The PDK used here is ASAP7 with modified .lib files: the timing, capacitance and power values were changed, while the .lef, .gds and wire RC files are unchanged. All results below are for the modified .lib, and differ from what the original PDK gives.

## config.mk

```make
export PLATFORM = asap7
export DESIGN_NAME = seven_seg_driver
export DESIGN_NICKNAME = d
export VERILOG_FILES = /design/src/rtl/seven_seg_driver.sv
export SDC_FILE = /design/constraint.sdc
export NUM_CORES = 1
export LEC_CHECK = 0
export BC_NLDM_LIB_FILES = /design/modified/asap7sc7p5t_AO_RVT_FF_nldm_211120.lib /design/modified/asap7sc7p5t_INVBUF_RVT_FF_nldm_220122.lib /design/modified/asap7sc7p5t_OA_RVT_FF_nldm_211120.lib /design/modified/asap7sc7p5t_SIMPLE_RVT_FF_nldm_211120.lib /design/modified/asap7sc7p5t_SEQ_RVT_FF_nldm_220123.lib
export BUFFER_PORTS_ARGS = -buffer_cell BUFx2_ASAP7_75t_R
export CAP_MARGIN = 15
export CORE_ASPECT_RATIO = 0.75
export CORE_MARGIN = 1
export CORE_UTILIZATION = 44
export CORNER = BC
export CTS_CLUSTER_SIZE = 25
export DETAILED_ROUTE_END_ITERATION = 6
export MAX_ROUTING_LAYER = M5
export PLACE_DENSITY = 0.67
export SLEW_MARGIN = 20
export SYNTH_ARGS = -nofsm -noshare
export SYNTH_HDL_FRONTEND = slang
export SYNTH_SLANG_ARGS = --single-unit
export TNS_END_PERCENT = 50
```

## constraint.sdc

```tcl
# times in ps, capacitances in fF
create_clock -name clk -period 1010 [get_ports clk]
set_clock_uncertainty 5 [all_clocks]
set_input_delay 101 -clock clk [delete_from_list [all_inputs] [get_ports clk]]
set_output_delay 101 -clock clk [all_outputs]
set_load 2 [all_outputs]
```

## src/rtl/seven_seg_driver.sv

```systemverilog
// seven_seg_driver: time-multiplexed scan of a 4-digit common-anode display.
// Each digit slot is REFRESH_CYCLES long. The first BLANK_CYCLES of a slot
// keep every anode off, and the segment pattern is swapped inside that
// window. The four character codes are sampled once per frame, at the start
// of the digit-3 slot, so a frame never mixes old and new characters.
// Outputs are registered from the current scan state, so the display lags
// the internal counter by one cycle.
module seven_seg_driver #(
  parameter int REFRESH_CYCLES = 16000,
  parameter int BLANK_CYCLES   = 1600
) (
  input  logic       clk,
  input  logic       reset,
  input  logic [3:0] an3char,
  input  logic [3:0] an2char,
  input  logic [3:0] an1char,
  input  logic [3:0] an0char,
  output logic [3:0] an,
  output logic [6:0] seg,
  output logic       dp
);

  localparam int            CW         = $clog2(REFRESH_CYCLES);
  localparam logic [CW-1:0] CNT_LAST   = CW'(REFRESH_CYCLES - 1);
  localparam logic [CW-1:0] BLANK_LAST = CW'(BLANK_CYCLES - 1);

  typedef enum logic {BLANK, SHOW} phase_e;

  logic [CW-1:0]   cnt_q, cnt_d;
  logic [1:0]      dig_q, dig_d;
  phase_e          phase_q, phase_d;
  logic [3:0][3:0] sh_q, sh_d;
  logic [3:0]      an_q, an_d;
  logic [6:0]      seg_q, seg_d;
  logic            cnt_last;

  // Hex to active-low {a,b,c,d,e,f,g}.
  function automatic logic [6:0] decode(input logic [3:0] c);
    logic [6:0] s;
    case (c)
      4'h0: s = 7'b0000001;
      4'h1: s = 7'b1001111;
      4'h2: s = 7'b0010010;
      4'h3: s = 7'b0000110;
      4'h4: s = 7'b1001100;
      4'h5: s = 7'b0100100;
      4'h6: s = 7'b0100000;
      4'h7: s = 7'b0001111;
      4'h8: s = 7'b0000000;
      4'h9: s = 7'b0000100;
      4'hA: s = 7'b0001000;
      4'hB: s = 7'b1100000;
      4'hC: s = 7'b0110001;
      4'hD: s = 7'b1000010;
      4'hE: s = 7'b0110000;
      default: s = 7'b0111000;
    endcase
    return s;
  endfunction

  // Scan counter, digit index, blank/show phase and output next-state.
  always_comb begin
    cnt_last = (cnt_q == CNT_LAST);
    cnt_d    = cnt_last ? '0 : cnt_q + CW'(1);
    dig_d    = cnt_last ? dig_q - 2'd1 : dig_q;

    phase_d = phase_q;
    case (phase_q)
      BLANK:   if (cnt_q == BLANK_LAST) phase_d = SHOW;
      SHOW:    if (cnt_last)            phase_d = BLANK;
      default: phase_d = BLANK;
    endcase

    // Frame latch at the first cycle of the digit-3 slot. The segment load
    // below reads sh_d so digit 3 shows the freshly latched code, not the
    // previous frame's.
    sh_d = sh_q;
    if (cnt_q == '0 && dig_q == 2'd3) sh_d = {an3char, an2char, an1char, an0char};

    // Segments only change in the first cycle of a slot, which is always
    // a blanked cycle because BLANK_CYCLES >= 1.
    seg_d = seg_q;
    if (cnt_q == '0) seg_d = decode(sh_d[dig_q]);

    an_d = 4'hF;
    if (phase_q == SHOW) an_d = ~(4'b0001 << dig_q);
  end

  // State and output registers.
  always_ff @(posedge clk or negedge reset) begin
    if (!reset) begin
      cnt_q   <= '0;
      dig_q   <= 2'd3;
      phase_q <= BLANK;
      sh_q    <= '0;
      an_q    <= 4'hF;
      seg_q   <= 7'h7F;
    end else begin
      cnt_q   <= cnt_d;
      dig_q   <= dig_d;
      phase_q <= phase_d;
      sh_q    <= sh_d;
      an_q    <= an_d;
      seg_q   <= seg_d;
    end
  end

  assign an  = an_q;
  assign seg = seg_q;
  assign dp  = 1'b1;

endmodule

```

## asap7_excerpts/config.mk

```make
# From asap7/config.mk (excerpt)
# The design's config.mk overrides what is set with ?=.
export DONT_USE_CELLS          = *x1p*_ASAP7* *xp*_ASAP7*
export DONT_USE_CELLS          += SDF* ICG*
export MIN_ROUTING_LAYER       ?= M2
export MIN_CLK_ROUTING_LAYER   ?= M4
export MAX_ROUTING_LAYER       ?= M7
```

## asap7_excerpts/tech.lef

```lef
# From asap7/lef/asap7_tech_1x_201209.lef (excerpt)
LAYER M2
  TYPE ROUTING ;
  DIRECTION HORIZONTAL ;
  WIDTH 0.018 ;
  PITCH 0.045 0.036 ;
END M2
LAYER M3
  TYPE ROUTING ;
  DIRECTION VERTICAL ;
  PITCH 0.036 ;
  WIDTH 0.018 ;
END M3
LAYER M4
  TYPE ROUTING ;
  DIRECTION HORIZONTAL ;
  PITCH 0.048 ;
  WIDTH 0.024 ;
END M4
LAYER M5
  TYPE ROUTING ;
  DIRECTION VERTICAL ;
  PITCH 0.048 ;
  WIDTH 0.024 ;
END M5
LAYER M6
  TYPE ROUTING ;
  DIRECTION HORIZONTAL ;
  PITCH 0.064 ;
  WIDTH 0.032 ;
END M6
LAYER M7
  TYPE ROUTING ;
  DIRECTION VERTICAL ;
  PITCH 0.064 ;
  WIDTH 0.032 ;
  TYPE ROUTING ;
  DIRECTION VERTICAL ;
END M7
# From asap7/lef/asap7sc7p5t_28_R_1x_220121a.lef (excerpt)
SITE asap7sc7p5t
  CLASS CORE ;
  SIZE 0.054 BY 0.270 ;
END asap7sc7p5t
```

## asap7_excerpts/setRC.tcl

```tcl
# From asap7/setRC.tcl (excerpt)
# kohm/um and fF/um, for estimates until the routed wires are extracted.
set_layer_rc -layer M2 -resistance 4.62311E-02 -capacitance 1.84542E-01
set_layer_rc -layer M3 -resistance 3.63251E-02 -capacitance 1.53955E-01
set_layer_rc -layer M4 -resistance 2.03083E-02 -capacitance 1.89434E-01
set_layer_rc -layer M5 -resistance 1.93005E-02 -capacitance 1.71593E-01
set_layer_rc -layer M6 -resistance 1.18619E-02 -capacitance 1.76146E-01
set_layer_rc -layer M7 -resistance 1.25311E-02 -capacitance 1.47030E-01
set_wire_rc -signal -resistance 3.23151E-02 -capacitance 1.73323E-01
set_wire_rc -clock -resistance 5.13971E-02 -capacitance 1.44549E-01
```

## asap7_excerpts/modified/cells.lib

```liberty
/* modified .lib (not the original values) */
/* Excerpt of the modified library that the flow read. Cells: for some kinds of gate, the type with
   the most total area after synthesis of the first run. Some cells of the worst setup path after
   synthesis of the first run are included. Some of that path's arcs have their delay table, with
   only the index points near the path's slews and loads. Further tables are examples, with their
   first few index points only. Units and nominal conditions, the same in each file, are given once.
   Everything else is left out. */
/* /design/modified/asap7sc7p5t_AO_RVT_FF_nldm_211120.lib (modified) */
library (asap7sc7p5t_AO_RVT_FF_nldm_211120) {
  delay_model : table_lookup;
  capacitive_load_unit (1,ff);
  leakage_power_unit : "1pW";
  time_unit : "1ps";
  voltage_unit : "1V";
  nom_voltage : 0.77;
  lu_table_template (delay_template_7x7_x1) {
    variable_1 : input_net_transition;
    variable_2 : total_output_net_capacitance;
  }
  cell (AO21x1_ASAP7_75t_R) {
    area : 0.08748;
    leakage_power () {
      value : 118.102;
    }
    pin (Y) {
      direction : output;
      function : "(A1 * A2) + (B)";
      timing () {
        related_pin : "A1";
        timing_sense : positive_unate;
        timing_type : combinational;
        cell_rise (delay_template_7x7_x1) {
          index_1 ("5, 10");
          index_2 ("0.72, 1.44");
          values ( \
            "17.3508, 20.5516", \
            "18.5862, 21.7923" \
          );
        }
      }
    }
    pin (A1) {
      direction : input;
      capacitance : 0.471206;
      rise_capacitance : 0.471206;
      fall_capacitance : 0.464814;
    }
    pin (A2) {
      direction : input;
      capacitance : 0.481971;
      rise_capacitance : 0.481971;
      fall_capacitance : 0.481841;
    }
    pin (B) {
      direction : input;
      capacitance : 0.482192;
      rise_capacitance : 0.476382;
      fall_capacitance : 0.482192;
    }
  }
}
/* /design/modified/asap7sc7p5t_INVBUF_RVT_FF_nldm_220122.lib (modified) */
library (asap7sc7p5t_INVBUF_RVT_FF_nldm_211120) {
  lu_table_template (delay_template_7x7_x1) {
    variable_1 : input_net_transition;
    variable_2 : total_output_net_capacitance;
  }
  cell (BUFx2_ASAP7_75t_R) {
    area : 0.0729;
    leakage_power () {
      value : 188.744;
    }
    pin (Y) {
      direction : output;
      function : "A";
      timing () {
        related_pin : "A";
        timing_sense : positive_unate;
        timing_type : combinational;
        cell_rise (delay_template_7x7_x1) {
          index_1 ("5, 10, 20");
          index_2 ("1.44, 2.88");
          values ( \
            "16.0413, 18.9322", \
            "17.9688, 20.8524", \
            "21.3846, 24.2503" \
          );
        }
      }
    }
    pin (A) {
      direction : input;
      capacitance : 0.450093;
      rise_capacitance : 0.450093;
      fall_capacitance : 0.449831;
    }
  }
  cell (INVx1_ASAP7_75t_R) {
    area : 0.04374;
    leakage_power () {
      value : 37.1825;
    }
    pin (Y) {
      direction : output;
      function : "!A";
      timing () {
        related_pin : "A";
        timing_sense : negative_unate;
        timing_type : combinational;
        cell_rise (delay_template_7x7_x1) {
          index_1 ("5, 10");
          index_2 ("0.72, 1.44, 2.88");
          values ( \
            "4.37585, 6.03971, 9.29781", \
            "5.62111, 7.45655, 10.7" \
          );
        }
      }
    }
    pin (A) {
      direction : input;
      capacitance : 0.69739;
      rise_capacitance : 0.697352;
      fall_capacitance : 0.69739;
    }
  }
}
/* /design/modified/asap7sc7p5t_OA_RVT_FF_nldm_211120.lib (modified) */
library (asap7sc7p5t_OA_RVT_FF_nldm_211120) {
  lu_table_template (delay_template_7x7_x1) {
    variable_1 : input_net_transition;
    variable_2 : total_output_net_capacitance;
  }
  power_lut_template (power_template_7x7_x1) {
    variable_1 : input_transition_time;
    variable_2 : total_output_net_capacitance;
  }
  cell (OA21x2_ASAP7_75t_R) {
    area : 0.10206;
    leakage_power () {
      value : 240.338;
    }
    pin (Y) {
      direction : output;
      function : "(A1 * B) + (A2 * B)";
      timing () {
        related_pin : "A1";
        timing_sense : positive_unate;
        timing_type : combinational;
        cell_rise (delay_template_7x7_x1) {
          index_1 ("5, 10, 20");
          index_2 ("1.44, 2.88, 5.76");
          values ( \
            "16.0957, 18.7, 23.1608", \
            "17.5997, 20.2046, 24.662", \
            "20.4832, 23.0613, 27.5096" \
          );
        }
      }
      internal_power () {
        related_pin : "B";
        when : "(!A1 * A2)";
        rise_power (power_template_7x7_x1) {
          index_1 ("5, 10, 20");
          index_2 ("1.44, 2.88, 5.76");
          values ( \
            "0.26532, 0.277598, 0.291281", \
            "0.25811, 0.269574, 0.283984", \
            "0.252299, 0.260502, 0.265555" \
          );
        }
      }
    }
    pin (A1) {
      direction : input;
      capacitance : 0.643091;
      rise_capacitance : 0.634525;
      fall_capacitance : 0.643091;
    }
    pin (A2) {
      direction : input;
      capacitance : 0.67443;
      rise_capacitance : 0.67443;
      fall_capacitance : 0.674358;
    }
    pin (B) {
      direction : input;
      capacitance : 0.661774;
      rise_capacitance : 0.661774;
      fall_capacitance : 0.654422;
    }
  }
}
/* /design/modified/asap7sc7p5t_SIMPLE_RVT_FF_nldm_211120.lib (modified) */
library (asap7sc7p5t_SIMPLE_RVT_FF_nldm_250407) {
  lu_table_template (delay_template_7x7) {
    variable_1 : input_net_transition;
    variable_2 : total_output_net_capacitance;
  }
  power_lut_template (power_template_7x7) {
    variable_1 : input_transition_time;
    variable_2 : total_output_net_capacitance;
  }
  cell (AND4x1_ASAP7_75t_R) {
    area : 0.10206;
    cell_leakage_power : 127.174;
    leakage_power () {
      value : 127.174;
    }
    pin (Y) {
      direction : output;
      function : "(A * B * C * D)";
      timing () {
        related_pin : "A";
        timing_sense : positive_unate;
        timing_type : combinational;
        cell_rise (delay_template_7x7) {
          index_1 ("5, 10");
          index_2 ("0.72, 1.44, 2.88");
          values ( \
            "22.0798, 25.4267, 31.0451", \
            "23.4226, 26.768, 32.3724" \
          );
        }
      }
    }
    pin (A) {
      direction : input;
      capacitance : 0.703621;
      rise_capacitance : 0.702335;
      fall_capacitance : 0.703621;
    }
    pin (B) {
      direction : input;
      capacitance : 0.656829;
      rise_capacitance : 0.656829;
      fall_capacitance : 0.645548;
    }
    pin (C) {
      direction : input;
      capacitance : 0.654959;
      rise_capacitance : 0.654959;
      fall_capacitance : 0.642676;
    }
    pin (D) {
      direction : input;
      capacitance : 0.67416;
      rise_capacitance : 0.67416;
      fall_capacitance : 0.661097;
    }
  }
  cell (MAJx2_ASAP7_75t_R) {
    area : 0.13122;
    cell_leakage_power : 176.069;
    leakage_power () {
      value : 176.069;
    }
    pin (Y) {
      direction : output;
      function : "(A * B) + (A * C) + (B * C)";
      timing () {
        related_pin : "A";
        timing_sense : positive_unate;
        timing_type : combinational;
        cell_rise (delay_template_7x7) {
          index_1 ("5, 10");
          index_2 ("1.44, 2.88, 5.76");
          values ( \
            "25.1187, 29.0049, 35.6531", \
            "27.3018, 31.182, 37.8139" \
          );
        }
      }
    }
    pin (A) {
      direction : input;
      capacitance : 0.59408;
      rise_capacitance : 0.59408;
      fall_capacitance : 0.593805;
    }
    pin (B) {
      direction : input;
      capacitance : 1.12563;
      rise_capacitance : 1.11569;
      fall_capacitance : 1.12563;
    }
    pin (C) {
      direction : input;
      capacitance : 0.969354;
      rise_capacitance : 0.967059;
      fall_capacitance : 0.969354;
    }
  }
  cell (NAND2x1_ASAP7_75t_R) {
    area : 0.08748;
    cell_leakage_power : 88.3576;
    leakage_power () {
      value : 88.3576;
    }
    pin (Y) {
      direction : output;
      function : "(!A) + (!B)";
      timing () {
        related_pin : "A";
        timing_sense : negative_unate;
        timing_type : combinational;
        cell_rise (delay_template_7x7) {
          index_1 ("5, 10, 20");
          index_2 ("0.72, 1.44");
          values ( \
            "9.61613, 12.0989", \
            "11.6485, 14.1462", \
            "15.2449, 18.2167" \
          );
        }
      }
      internal_power () {
        related_pin : "B";
        rise_power (power_template_7x7) {
          index_1 ("5, 10");
          index_2 ("0.72, 1.44");
          values ( \
            "0.220143, 0.240688", \
            "0.200784, 0.218608" \
          );
        }
      }
    }
    pin (A) {
      direction : input;
      capacitance : 0.917133;
      rise_capacitance : 0.917133;
      fall_capacitance : 0.888513;
    }
    pin (B) {
      direction : input;
      capacitance : 0.918467;
      rise_capacitance : 0.917099;
      fall_capacitance : 0.918467;
    }
  }
  cell (NOR2x1_ASAP7_75t_R) {
    area : 0.08748;
    pin (Y) {
      direction : output;
      function : "(!A * !B)";
      timing () {
        related_pin : "B";
        timing_sense : negative_unate;
        timing_type : combinational;
        cell_rise (delay_template_7x7) {
          index_1 ("10, 20");
          index_2 ("0.72, 1.44");
          values ( \
            "9.85, 12.6363", \
            "12.2191, 15.9494" \
          );
        }
      }
    }
    pin (A) {
      direction : input;
      capacitance : 1.07855;
      rise_capacitance : 1.04222;
      fall_capacitance : 1.07855;
    }
    pin (B) {
      direction : input;
      capacitance : 1.09315;
      rise_capacitance : 1.09315;
      fall_capacitance : 1.09121;
    }
  }
  cell (NOR2x2_ASAP7_75t_R) {
    area : 0.1458;
    pin (Y) {
      direction : output;
      function : "(!A * !B)";
      timing () {
        related_pin : "B";
        timing_sense : negative_unate;
        timing_type : combinational;
        cell_rise (delay_template_7x7) {
          index_1 ("10, 20, 40");
          index_2 ("1.44, 2.88, 5.76");
          values ( \
            "10.0237, 12.8365, 17.9615", \
            "12.4051, 16.1311, 22.1636", \
            "15.6007, 20.4307, 28.3276" \
          );
        }
      }
    }
    pin (A) {
      direction : input;
      capacitance : 2.08723;
      rise_capacitance : 2.01839;
      fall_capacitance : 2.08723;
    }
    pin (B) {
      direction : input;
      capacitance : 2.20431;
      rise_capacitance : 2.20431;
      fall_capacitance : 2.20014;
    }
  }
  cell (NOR3x1_ASAP7_75t_R) {
    area : 0.16038;
    cell_leakage_power : 85.8215;
    leakage_power () {
      value : 85.8215;
    }
    pin (Y) {
      direction : output;
      function : "(!A * !B * !C)";
    }
    pin (A) {
      direction : input;
      capacitance : 1.42088;
      rise_capacitance : 1.42088;
      fall_capacitance : 1.41621;
    }
    pin (B) {
      direction : input;
      capacitance : 1.38253;
      rise_capacitance : 1.33375;
      fall_capacitance : 1.38253;
    }
    pin (C) {
      direction : input;
      capacitance : 1.34363;
      rise_capacitance : 1.28954;
      fall_capacitance : 1.34363;
    }
  }
  cell (OR3x1_ASAP7_75t_R) {
    area : 0.08748;
    cell_leakage_power : 80.0874;
    leakage_power () {
      value : 80.0874;
    }
    pin (Y) {
      direction : output;
      function : "(A) + (B) + (C)";
    }
    pin (A) {
      direction : input;
      capacitance : 0.705991;
      rise_capacitance : 0.705991;
      fall_capacitance : 0.704664;
    }
    pin (B) {
      direction : input;
      capacitance : 0.662242;
      rise_capacitance : 0.649577;
      fall_capacitance : 0.662242;
    }
    pin (C) {
      direction : input;
      capacitance : 0.697969;
      rise_capacitance : 0.683816;
      fall_capacitance : 0.697969;
    }
  }
  cell (OR4x2_ASAP7_75t_R) {
    area : 0.11664;
    pin (Y) {
      direction : output;
      function : "(A) + (B) + (C) + (D)";
      timing () {
        related_pin : "D";
        timing_sense : positive_unate;
        timing_type : combinational;
        cell_fall (delay_template_7x7) {
          index_1 ("20, 40");
          index_2 ("2.88, 5.76, 11.52");
          values ( \
            "56.1027, 64.021, 76.9967", \
            "60.0787, 68.0047, 81.0011" \
          );
        }
      }
    }
    pin (A) {
      direction : input;
      capacitance : 0.709509;
      rise_capacitance : 0.709509;
      fall_capacitance : 0.708269;
    }
    pin (B) {
      direction : input;
      capacitance : 0.663088;
      rise_capacitance : 0.650455;
      fall_capacitance : 0.663088;
    }
    pin (C) {
      direction : input;
      capacitance : 0.660618;
      rise_capacitance : 0.647446;
      fall_capacitance : 0.660618;
    }
    pin (D) {
      direction : input;
      capacitance : 0.680092;
      rise_capacitance : 0.665294;
      fall_capacitance : 0.680092;
    }
  }
  cell (OR5x1_ASAP7_75t_R) {
    area : 0.11664;
    pin (Y) {
      direction : output;
      function : "(A) + (B) + (C) + (D) + (E)";
      timing () {
        related_pin : "E";
        timing_sense : positive_unate;
        timing_type : combinational;
        cell_fall (delay_template_7x7) {
          index_1 ("20, 40, 80");
          index_2 ("1.44, 2.88");
          values ( \
            "55.8217, 63.6062", \
            "59.4344, 67.2269", \
            "64.13, 72.1564" \
          );
        }
      }
    }
    pin (A) {
      direction : input;
      capacitance : 0.612727;
      rise_capacitance : 0.612727;
      fall_capacitance : 0.610671;
    }
    pin (B) {
      direction : input;
      capacitance : 0.564276;
      rise_capacitance : 0.551971;
      fall_capacitance : 0.564276;
    }
    pin (C) {
      direction : input;
      capacitance : 0.562112;
      rise_capacitance : 0.549209;
      fall_capacitance : 0.562112;
    }
    pin (D) {
      direction : input;
      capacitance : 0.56255;
      rise_capacitance : 0.548645;
      fall_capacitance : 0.56255;
    }
    pin (E) {
      direction : input;
      capacitance : 0.606581;
      rise_capacitance : 0.59179;
      fall_capacitance : 0.606581;
    }
  }
  cell (TIEHIx1_ASAP7_75t_R) {
    area : 0.04374;
    cell_leakage_power : 1.40105;
    leakage_power () {
      value : 1.40105;
    }
    pin (H) {
      direction : output;
      function : "1";
    }
  }
  cell (XOR2x2_ASAP7_75t_R) {
    area : 0.16038;
    cell_leakage_power : 298.091;
    leakage_power () {
      value : 298.091;
    }
    pin (Y) {
      direction : output;
      function : "(A * !B) + (!A * B)";
      timing () {
        related_pin : "B";
        timing_sense : non_unate;
        timing_type : combinational;
        cell_fall (delay_template_7x7) {
          index_1 ("10, 20");
          index_2 ("1.44, 2.88, 5.76");
          values ( \
            "23.158, 26.1457, 31.0611", \
            "25.8599, 28.8451, 33.7606" \
          );
        }
      }
    }
    pin (A) {
      direction : input;
      capacitance : 0.946035;
      rise_capacitance : 0.872783;
      fall_capacitance : 0.946035;
    }
    pin (B) {
      direction : input;
      capacitance : 1.02765;
      rise_capacitance : 1.02765;
      fall_capacitance : 1.02144;
    }
  }
}
/* /design/modified/asap7sc7p5t_SEQ_RVT_FF_nldm_220123.lib (modified) */
library (asap7sc7p5t_SEQ_RVT_FF_nldm_220123) {
  lu_table_template (delay_template_7x7) {
    variable_1 : input_net_transition;
    variable_2 : total_output_net_capacitance;
  }
  power_lut_template (passive_power_template_7x1) {
    variable_1 : input_transition_time;
  }
  cell (DFFASRHQNx1_ASAP7_75t_R) {
    area : 0.37908;
    leakage_power () {
      value : 364.182;
    }
    pin (QN) {
      direction : output;
      function : "IQN";
      timing () {
        related_pin : "CLK";
        timing_sense : non_unate;
        timing_type : rising_edge;
        cell_fall (delay_template_7x7) {
          index_1 ("5, 10");
          index_2 ("1.44, 2.88, 5.76");
          values ( \
            "48.9332, 56.5755, 68.2318", \
            "50.7933, 58.4363, 70.0891" \
          );
        }
      }
    }
    pin (CLK) {
      direction : input;
      capacitance : 0.518247;
      rise_capacitance : 0.518247;
      fall_capacitance : 0.518047;
      internal_power () {
        when : "(!D * !RESETN * !SETN * !QN)";
        rise_power (passive_power_template_7x1) {
          index_1 ("5, 10, 20");
          values ( \
            "0.257565, 0.253838, 0.250228" \
          );
        }
      }
    }
    pin (D) {
      direction : input;
      capacitance : 0.642132;
      rise_capacitance : 0.642132;
      fall_capacitance : 0.639126;
    }
    pin (RESETN) {
      direction : input;
      capacitance : 0.826996;
      rise_capacitance : 0.826996;
      fall_capacitance : 0.824312;
    }
    pin (SETN) {
      direction : input;
      capacitance : 1.19939;
      rise_capacitance : 1.19697;
      fall_capacitance : 1.19939;
    }
    ff (IQN,IQNN) {
      clear : "!SETN";
      clocked_on : "CLK";
      next_state : "!D";
      preset : "!RESETN";
    }
  }
}
```

# results with the modified .lib
# == After elaboration in Yosys (flattened, before gate mapping) ==
# Memory sizes are Yosys's and may differ from the RTL's. A register that Yosys moved wholly into a read port is not among the register bits.
# Cells that the tools add are included.
# Widths: inputs -> output; s select.
# totals
reg_bits,37
rom_bits,112
inputBits,18
output_inout_bits,12
wordCells,29
mem_count,1
# classes
n_addsub,2
n_lt_le_gt_ge,1
eq_ne,3
shift,1
mux,8
bitwise_logic,2
reduce_logical,3
# mem_list
memory,words,width,read_ports,rd_clocked_by_memory_dff,wr,line,rtl
(name not given),16,7,1,1,0,40,case (c)
# ops
op,n
$mux 16,1
$add 14x1->14 const B,1
$eq 14x11->1 const B,1
$eq 14x14->1 const B,1
$logic_not 14->1,1
$mux 14,1
$bmux 4 s2,1
$mux 4,2
$not 4->4,1
$shl 1x2->4 const A,1
$lt 2x3->1 const B,1
$eq 2x2->1 const B,1
$mux 1,2
$pmux 1 s2,1
$sub 2x1->2 const B,1
$logic_and 1x1->1,1
$logic_not 1->1,1
$not 1->1,1

# == Longest topological paths before layout ==
# Gate-level depths: netlist of the first run.
# depth
ltp_word,5
mapped_depth,9

# == Least setup slack after synthesis of the first run ==
# Ideal clock, no wire load.
# synth_path
path_type,register -> register
start,register cnt_q[2]
end,register cnt_q[13]
arrival_ps,331.3
slack_ps,655.0
stages_incl_launch_ff,8
period_less_slack_ps,355.0
cell_sequence,DFFASRHQNx1 > OR5x1 > OR3x2 > OR4x2 > OR3x2 > NOR2x1 > XOR2x2 > NOR2x2
# synth_between
elab_chain_cells,2
word_cells_on_any_way,3
classes_between,add/sub: 1; eq/ne: 1; mux: 1
# synth_rtl
item,line,rtl
start: declaration,29,"logic [CW-1:0] cnt_q, cnt_d;"
start signal: assignment,99,cnt_q <= cnt_d;
$add 14x1->14 or $eq 14x14->1 (tied branches),"64, 63",
$mux 14 (*),64,cnt_d = cnt_last ? '0 : cnt_q + CW'(1);
net cnt_d[13],29,
# Mark *: on every way through the listed nets, which the timed path passes. The rest lies on a longest branch.
# A chain may end at the register's enable or synchronous reset.

# == Final worst setup path of the first run ==
# layout_path
start,register cnt_q[8]
end,"register seg_q[5], in the netlist seg[5]"
# layout_between
elab_chain_cells,5
# layout_rtl
item,line,rtl
$logic_not 14->1 (*),"78, 83",
$logic_and 1x1->1,78,"if (cnt_q == '0 && dig_q == 2'd3) sh_d = {an3char, an2char, an1char, an0char};"
$mux 16,78,
$bmux 4 s2,83,if (cnt_q == '0) seg_d = decode(sh_d[dig_q]);
$mux 4 (implied by the code),83,
end: declaration,34,"logic [6:0] seg_q, seg_d;"
# Mark *: on every way between the ends. The rest lies on a longest branch, timed or not. The select of a mux whose other input is x is not followed.

# == The excerpt's cells in the synthesized netlist of the first run ==
# synth_cells_by_type
cell,n,total_area_um2
DFFASRHQNx1,44,16.680
OA21x2,21,2.143
NAND2x1,22,1.925
OR3x1,15,1.312
NOR3x1,8,1.283
AND4x1,10,1.021
XOR2x2,6,0.962
INVx1,18,0.787
NOR2x1,9,0.787
BUFx2,10,0.729
AO21x1,7,0.612
OR5x1,2,0.233
NOR2x2,1,0.146
MAJx2,1,0.131
OR4x2,1,0.117
TIEHIx1,1,0.044
types not in the excerpt (17),54,5.992
all cells,230,34.905

# == Worst setup path after synthesis of the first run, arc by arc ==
# Ideal clock, no wire load.
# synth_path_start
path_type,register -> register
launch_clk_at_ps,0.0
# synth_arcs
cell,arc,edge_in_out,input_slew_ps,fanout,output_load_fF,cell_delay_ps
DFFASRHQNx1,CLK -> QN,rise -> fall,0.0,5,4.03,59.4
OR5x1,E -> Y,fall -> fall,39.0,3,2.81,66.7
OR3x2,C -> Y,fall -> fall,33.9,6,4.42,52.2
OR4x2,D -> Y,fall -> fall,27.4,4,3.15,58.3
OR3x2,C -> Y,fall -> fall,25.5,3,2.42,45.0
NOR2x1,B -> Y,fall -> rise,19.8,1,1.03,13.8
XOR2x2,B -> Y,rise -> fall,18.4,1,2.20,27.0
NOR2x2,B -> Y,fall -> rise,12.6,1,0.64,9.0
# synth_capture
arrival_ps,331.3
t_required_ps,986.3
slack_ps,655.0

# results with the modified .lib
==> impl_metrics.toml, run 1 <==
[place]
gp_congestion = 0.553
dp_hpwl_um = 414
portBuffers = 28

[worst_setup_path]
r2r_slack_ps = 596
crit_arrival_ps = 445
crit_slowest_cell = "DFFASRHQNx1"
cp-start-kind = "flop"
path_max_fanout = 18
rr_endpoint = "seg[5]$_DFFE_PN1P_"
reg2reg_from = "cnt_q[8]$_DFF_PN0_"
crit_path_cell_trace = "AND4x1, AND4x1, NOR3x1, OR3x1, OR3x1, AOI21x1, OA31x2"
cp.required_ps = 1041
path_class = "flop to flop"
end_kind = "flop"
ff2ff_path_depth = 7
slowest_delay_ps = 79

[drt]
drc = 0
drtPass1Iterations = 3
ant_nets = 0
wl_per_cell_um = 1.62
drt_iter0_drc = 44
wl_um = 571
vias_per_cell = 6.37
vias = 2249

[logic_synthesis]
synth_commonest_cells = "DFFASRHQNx1, NAND2x1, OA21x2"
yosysMostFrequentCell = "DFFASRHQNx1"
ys_top_cells_by_area = "DFFASRHQNx1, OA21x2, NAND2x1"
synth_cells = 230
synth-async-reset-ratio_pct = 100
netlist_area_um2 = 34.9
yosys_warnings = 1
synth_top_area_cell = "DFFASRHQNx1"
synth_cell_types = 33
yosysSeqAreaShare_pct = 47.8
yosysTopAreaCellShare_pct = 47.8
ys_ff_latch = 44
avgSynthCellArea_um2 = 0.152
synth_ff_type = "DFFASRHQNx1"

[layout]
antenna_cells = 0
final_nets = 314
n_fill_cell = 419
synthToLayoutAreaGrowth_pct = 16.1
drive_gt1_share_pct = 31.6

[power_and_ir_drop]
p_per_area_mw_per_mm2 = 2140
power_leakage_nw = 37.7
seq_power_share_pct = 34.6
switchingPower_w = 0.0000253
peakVddDrop_uv = 1050
pwr-share-clk_pct = 60.0
combPwrFrac_pct = 5.5
sw_frac_of_total_pct = 29.1
finalPower_w = 0.0000868
p_int_w = 0.0000614

[global_route]
grt_pass1_wl_um = 939
grt_max_degree = 45
track_usage_pct = 7.77
first_global_vias = 2026
grt-ovfl-total = 0

[sta]
rsz0062_at_grt = "false"
worst_pin_slew_ps = 223
hold_ws_ps = 49.0
setup-violations-final = 0
drv_slew = 0
finalCritPeriodShare_pct = 41.0
tns_ps = 0
min_period_ps = 414
hold_violations = 0
slew_headroom_pct = 30.3
fmax_mhz = 2410

[floorplanning]
initial_core_util_pct = 45.2
dieWidth_um = 12.3
die_area_um2 = 119
coreArea_um2 = 77.2
row_count = 28
io_pins = 30
die_h_um = 9.71

[status]
status = "finished, final reports clean"

[job]
max_cap_violations = 0

[cts]
clk_latency_ps = 50
cts_hold_buf = 0
cts_resized = 0
cts_buffers = 5
cts_tree = "built"
cts.sinks = 44
clock-root-buffer = "BUFx2"
clkTransAtPathRegs_ps = 38
clockBufferDepth = 2
cts_setup_buffers = 0
h-tree-depth = 2

[hold_path]
min_path_cells = 1
hp-class = "flop to flop"
hold_path_end = "seg[3]$_DFFE_PN1P_"
hold_start = "seg[3]$_DFFE_PN1P_"
-- worst max-delay path by stage --
stage                             from                  end  slack [ps]  depth (start not counted)
global route        cnt_q[8]$_DFF_PN0_   seg[5]$_DFFE_PN1P_         578                          7
detailed placement  cnt_q[8]$_DFF_PN0_   seg[5]$_DFFE_PN1P_         604                          7
global placement    cnt_q[8]$_DFF_PN0_   seg[5]$_DFFE_PN1P_         609                          7
finish              cnt_q[8]$_DFF_PN0_   seg[5]$_DFFE_PN1P_         596                          7
CTS                 cnt_q[8]$_DFF_PN0_   seg[5]$_DFFE_PN1P_         596                          7
floorplan           cnt_q[2]$_DFF_PN0_  cnt_q[13]$_DFF_PN0_         655                          7
-- per-stage QoR --
stage / setup WS (ps) / utilization (%) / area, µm² / std cells
global route: 578 / 52.5 / 40.5 / 353
CTS: 596 / 52.5 / 40.5 / 353
global placement: 609 / 51.1 / 39.4 / 345
finish: 596 / 52.5 / 40.5 / 353
detailed placement: 604 / 51.1 / 39.4 / 345
floorplan: 655 / - / 36.8 / 274
-- cells by family (layout without fill, tap and decap cells) --
family / count (synthesis) / in the layout / synth area share [%]
fa+ha+maj: 1 / 1 / 0.376
other cells: 1 / 45 / 0.125
xor+xnor: 11 / 11 / 5.05
buf+inv: 31 / 54 / 5.35
flops: 44 / 44 / 47.8
compound gates: 46 / 46 / 14.5
simple gates: 96 / 96 / 26.8
-- state kept, by name (all words and copies together) (netlist names) --
register,flops
phase_q,1
cnt_q,14
seg,7
sh_q,16
dig_q,2
an,4
-- area by class of cell --
class	count	area, µm²	share of cell area [%]
clock buffers	8	1.09	2.70
inverters	18	0.787	1.94
multi-input cells	154	16.3	40.3
flip-flops and latches	44	16.7	41.2
well taps	56	1.63	4.03
tie cells	45	1.97	4.86
repair buffers	28	2.04	5.04
-- cells in the final DEF (no fill, tap or decap), drive strengths merged --
cell       instances
OA31               1
OA21              21
NOR3               8
AO32               2
AOI21              1
OR2                4
TIEHI             45
OR3               17
OR5                2
XNOR2              5
AND3              11
DFFASRHQN         44
AO221              2
OR4                2
INV               18
XOR2               6
AND2              10
AOI211             1
OA211              6
NAND2             22
AO21               7
OAI21              5
MAJ                1
BUF               36
AND4              10
NOR2              10
-- power by group through the flow --
stage                     Clock (W)  Combinational [W]  Sequential (W)
after detailed placement          0         0.00000469       0.0000310
after global routing      0.0000542         0.00000509       0.0000300
after global placement            0         0.00000468       0.0000310
after floorplan                   0         0.00000158       0.0000310
final                     0.0000520         0.00000474       0.0000300
after CTS                 0.0000525         0.00000470       0.0000300
-- per-layer routing --
layer | part of all wire [%] | routed length (µm) | track usage (%) | vias to the layer above
M1 | - | - | - | 873
M2 | 43 | 245 | 14.7 | 1252
M3 | 47 | 266 | 10.8 | 97
M4 | 6.0 | 34 | 1.55 | 27
M5 | 4.2 | 24 | 2.44 | 0
M6 | 0 | 0 | - | 0
M7 | 0 | 0 | - | -
-- critical path, delay by kind of cell (launching register included) --
| kind | cells | cell delay [ps] |
|---|---|---|
| flops | 1 | 79 |
| simple gates | 5 | 270 |
| compound gates | 2 | 41 |
(Power assumes the default switching activity.)
==> run 2, diff against run 1 <==
- PLACE_DENSITY: 0.67 -> 0.69
- clock period: 1010 -> 371 ps (I/O delays scaled with it)
# results with the modified .lib
==> impl_metrics.toml, run 2 (synthesis gave the netlist of run 1 again) <==
[drt]
wl_per_cell_um = 1.50
ant_nets = 0
drc = 0
vias = 2378
drt_iter0_drc = 47
drtPass1Iterations = 2
wl_um = 585
vias_per_cell = 6.11

[cts]
h-tree-depth = 2
cts.sinks = 44
cts_tree = "built"
cts_setup_buffers = 0
clk_latency_ps = 50
clkTransAtPathRegs_ps = 38
clock-root-buffer = "BUFx2"
cts_buffers = 5
clockBufferDepth = 2

[floorplanning]
die_h_um = 9.71
row_count = 28
io_pins = 30
die_area_um2 = 119
initial_core_util_pct = 45.2
dieWidth_um = 12.3
coreArea_um2 = 77.2

[worst_setup_path]
r2r_slack_ps = 14
slowest_delay_ps = 59
crit_slowest_cell = "DFFASRHQNx1"
end_kind = "flop"
path_class = "flop to flop"
cp_top_family = "simple AND/OR/NAND/NOR gates"
reg2reg_from = "cnt_q[2]$_DFF_PN0_"
crit_arrival_ps = 386
cp.required_ps = 399
rr_endpoint = "cnt_q[13]$_DFF_PN0_"
path_common_cell = "OR3x2"
cp-start-kind = "flop"
path_max_fanout = 4
ff2ff_path_depth = 8
crit_path_cell_trace = "BUFx3, OR5x1, OR3x2, OR4x2, OR3x2, NOR2x1, XOR2x2, NOR2x2"
crit_buf_inv = 1

[sta]
rsz0062_at_grt = "false"
fmax_mhz = 2800
tns_ps = 0
hold_ws_ps = 0.924
drv_slew = 0
min_period_ps = 357
hold_violations = 0
slew_headroom_pct = 50.0
finalCritPeriodShare_pct = 96.3
setup-violations-final = 0
worst_pin_slew_ps = 160

[place]
portBuffers = 28
gp_congestion = 0.544
place_area_um2 = 41.2
dp_hpwl_um = 446

[layout]
final_core_util_pct = 56.3
n_fill_cell = 426
final_common_cell = "BUFx2"
fin_area_um2 = 43.5
largest_reg_flops = 16
drive_gt1_share_pct = 39.6
synthToLayoutAreaGrowth_pct = 24.6
regMostFlops = "sh_q"
antenna_cells = 0
final_cell_mix = "BUFx2, TIEHIx1, DFFASRHQNx1, NAND2x1, OA21x2"
final_nets = 350

[global_route]
grt-ovfl-total = 0
grt_max_degree = 35
first_global_vias = 2191
track_usage_pct = 8.04
grt_pass1_wl_um = 980

[status]
status = "finished, final reports clean"

[power_and_ir_drop]
p_per_area_mw_per_mm2 = 5360
power_leakage_nw = 45.6
peakVddDrop_uv = 2580

[hold_path]
hp-class = "input port to asynchronous set/reset pin"

[job]
max_cap_violations = 0
[run 2: cell types whose count changed in the layout (fill, tap and decap cells not counted), sizes merged]
cell / before / now
BUF: 36 / 71
INV: 18 / 19
[run 2: how the worst max path moves through the flow]
| stage | endpoint | start | slack [ps] | cells past startpoint |
|---|---|---|---|---|
| 6_report | cnt_q[13]$_DFF_PN0_ | cnt_q[2]$_DFF_PN0_ | 14 | 8 |
| 5_1_grt | seg[5]$_DFFE_PN1P_ | cnt_q[3]$_DFF_PN0_ | 3 | 7 |
| 4_1_cts | seg[5]$_DFFE_PN1P_ | cnt_q[3]$_DFF_PN0_ | 11 | 7 |
| 3_5_place_dp | seg[5]$_DFFE_PN1P_ | cnt_q[3]$_DFF_PN0_ | 16 | 7 |
| 3_3_place_gp | seg[5]$_DFFE_PN1P_ | cnt_q[3]$_DFF_PN0_ | 19 | 7 |
| 2_1_floorplan | cnt_q[13]$_DFF_PN0_ | cnt_q[2]$_DFF_PN0_ | 16 | 7 |
[run 2: area by class of cell]
cell class | instances | area (µm²) | share of cell area [%]
clock buffer | 7 | 0.948 | 2.18
clock inverter | 1 | 0.102 | 0.235
inverter | 18 | 0.787 | 1.81
multi-input combinational | 154 | 16.3 | 37.6
sequential | 44 | 16.7 | 38.4
tap | 56 | 1.63 | 3.76
tie | 45 | 1.97 | 4.53
timing repair buffer | 64 | 5.02 | 11.5
[run 2: what timing repair did]
action | in CTS | in global routing
gates resized for setup | 0 | 2
hold buffers | 16 | 0
setup endpoints to repair | 0 | 2
endpoints found under the hold margin | 16 | 0
[run 2: stage by stage]
step	power, W	instances	setup WS, ps
2_1_floorplan	0.0000886	274	16.0
3_3_place_gp	0.0000974	365	18.6
3_5_place_dp	0.0000975	365	16.3
4_1_cts	0.000236	389	10.5
5_1_grt	0.000241	389	3.45
6_report	0.000233	389	13.8
[run 2: metal layers]
metal  wire length, µm  global-route usage, %  vias up
M1                   -                      -      945
M7                   0                      -        -
M6                   0                      -        0
M3                 270                   11.5      113
M2                 251                   15.2     1294
M5                  23                   2.33        0
M4                  40                   1.45       26
[run 2: report_power, final]
part           total [W]  leakage (nW)  switching [W]  internal, W
combinational  0.0000170          34.9      0.0000101   0.00000688
clock           0.000134          1.84      0.0000606    0.0000737
sequential     0.0000817          8.84              0    0.0000817
total           0.000233          45.6      0.0000707     0.000162
==> run 3, diff against run 2 <==
- CAP_MARGIN: 15 -> 20
- HOLD_SLACK_MARGIN: unset -> 2.0
# results with the modified .lib
==> impl_metrics.toml, run 3 (synthesis gave the netlist of run 1 again) <==
[status]
status = "finished, final reports clean"

[floorplanning]
row_count = 28
io_pins = 30
dieWidth_um = 12.3
die_h_um = 9.71
die_area_um2 = 119
coreArea_um2 = 77.2
initial_core_util_pct = 45.2

[drt]
vias = 2365
drtPass1Iterations = 2
wl_um = 582
drt_iter0_drc = 50
vias_per_cell = 6.06
drc = 0
wl_per_cell_um = 1.49
ant_nets = 0

[cts]
h-tree-depth = 2
clk_latency_ps = 50
cts_tree = "built"
clock-root-buffer = "BUFx2"
cts.sinks = 44
clkTransAtPathRegs_ps = 40
clockBufferDepth = 2
cts_buffers = 5

[layout]
antenna_cells = 0
drive_gt1_share_pct = 39.8
largest_reg_flops = 16
seq_area_um2 = 16.7
final_cell_mix = "BUFx2, TIEHIx1, DFFASRHQNx1, NAND2x1, OA21x2"
synthToLayoutAreaGrowth_pct = 24.8
n_fill_cell = 423
regMostFlops = "sh_q"
multi_input_area_um2 = 16.3
finalNonFillerCells = 390
final_common_cell = "BUFx2"
final_nets = 351

[hold_path]
hp-class = "input port to flop"

[power_and_ir_drop]
seq_power_share_pct = 35.0
sw_frac_of_total_pct = 30.4
power_leakage_nw = 45.7
peakVddDrop_uv = 2580
switchingPower_w = 0.0000709
pwr-share-clk_pct = 57.6
combPwrFrac_pct = 7.4
p_int_w = 0.000162
p_per_area_mw_per_mm2 = 5360

[global_route]
grt-ovfl-total = 0
grt_max_degree = 35
grt_pass1_wl_um = 980
track_usage_pct = 8.04
first_global_vias = 2191

[job]
max_cap_violations = 0

[sta]
slew_headroom_pct = 50.2
drv_slew = 0
worst_pin_slew_ps = 159
finalCritPeriodShare_pct = 96.3
rsz0062_at_grt = "false"
fmax_mhz = 2800
min_period_ps = 357
hold_violations = 0
setup-violations-final = 0
tns_ps = 0

[place]
portBuffers = 28
dp_hpwl_um = 446
dp_cells = 365
gp_congestion = 0.544

[worst_setup_path]
path_max_fanout = 4
crit_end = "cnt_q[13]$_DFF_PN0_"
r2r_slack_ps = 14
crit_start = "cnt_q[2]$_DFF_PN0_"
cp-start-kind = "flop"
crit_arrival_ps = 386
cp.required_ps = 399
end_kind = "flop"
path_class = "flop to flop"
rr_endpoint = "cnt_q[13]$_DFF_PN0_"
reg2reg_from = "cnt_q[2]$_DFF_PN0_"
ff2ff_path_depth = 8
==> run 3: changes by cell type in the layout (fill, tap and decap cells not counted), sizes merged <==
cell  change
BUF       +1
==> run 3: worst max-delay path, cell delays in order (launching register included) <==
cell         delay [ps]
DFFASRHQNx1          59
BUFx3                25
OR5x1                54
OR3x2                43
OR4x2                57
OR3x2                46
NOR2x1               14
XOR2x2               27
NOR2x2                9
==> run 3: per-stage QoR <==
step / total power [W] / setup slack (ps) / hold WS (ps) / util [%] / instance area, µm²
global route: 0.000242 / 3.45 / 2.70 / 56.4 / 43.6
CTS: 0.000236 / 10.5 / 2.46 / 56.3 / 43.4
global placement: 0.0000974 / 18.6 / 48.8 / 53.4 / 41.2
finish: 0.000233 / 13.8 / 6.62 / 56.4 / 43.6
floorplan: 0.0000886 / 16.0 / 0.892 / - / 36.8
detailed placement: 0.0000975 / 16.3 / 49.0 / 53.4 / 41.2
==> run 3: worst min path at each step <==
stage	from	to	slack [ps]	depth (start not counted)
finish	an0char[2]	sh_q[2]$_DFF_PN0_	7	3
global route	an0char[2]	sh_q[2]$_DFF_PN0_	3	3
CTS	reset	phase_q$_DFF_PN0_	2	1
detailed placement	seg[4]$_DFFE_PN1P_	seg[4]$_DFFE_PN1P_	49	2
global placement	seg[0]$_DFFE_PN1P_	seg[0]$_DFFE_PN1P_	49	2
floorplan	reset	an[0]$_DFF_PN1_	0.9	0
==> run 3: power by group through the flow <==
| stage | Clock, W | Combinational (W) | Sequential [W] |
|---|---|---|---|
| 3_5_place_dp | 0 | 0.0000131 | 0.0000844 |
| 5_1_grt | 0.000142 | 0.0000183 | 0.0000817 |
| 2_1_floorplan | 0 | 0.00000426 | 0.0000844 |
| 3_3_place_gp | 0 | 0.0000131 | 0.0000844 |
| 6_report | 0.000135 | 0.0000172 | 0.0000817 |
| 4_1_cts | 0.000137 | 0.0000170 | 0.0000817 |
==> run 3: timing repair <==
item	CTS	global route
endpoints found under the setup margin	0	2
gates resized for setup	0	2
hold buffers	16	1
setup buffers	0	0
endpoints found under the hold margin	16	3
==> run 3: metal layers <==
layer | global-route usage (%) | vias to the layer above | wire length [µm]
M1 | - | 947 | -
M2 | 15.2 | 1288 | 255
M3 | 11.5 | 104 | 267
M4 | 1.45 | 26 | 36
M5 | 2.33 | 0 | 23
M6 | - | 0 | 0
M7 | - | - | 0
==> run 3: cell type report <==
| class | count | area share [%] |
|---|---|---|
| Clock buffer | 7 | 2.18 |
| Sequential cell | 44 | 38.3 |
| Inverter | 18 | 1.81 |
| Tap cell | 56 | 3.75 |
| Multi-Input combinational cell | 154 | 37.5 |
| Tie cell | 45 | 4.52 |
| Clock inverter | 1 | 0.234 |
| Timing Repair Buffer | 65 | 11.7 |
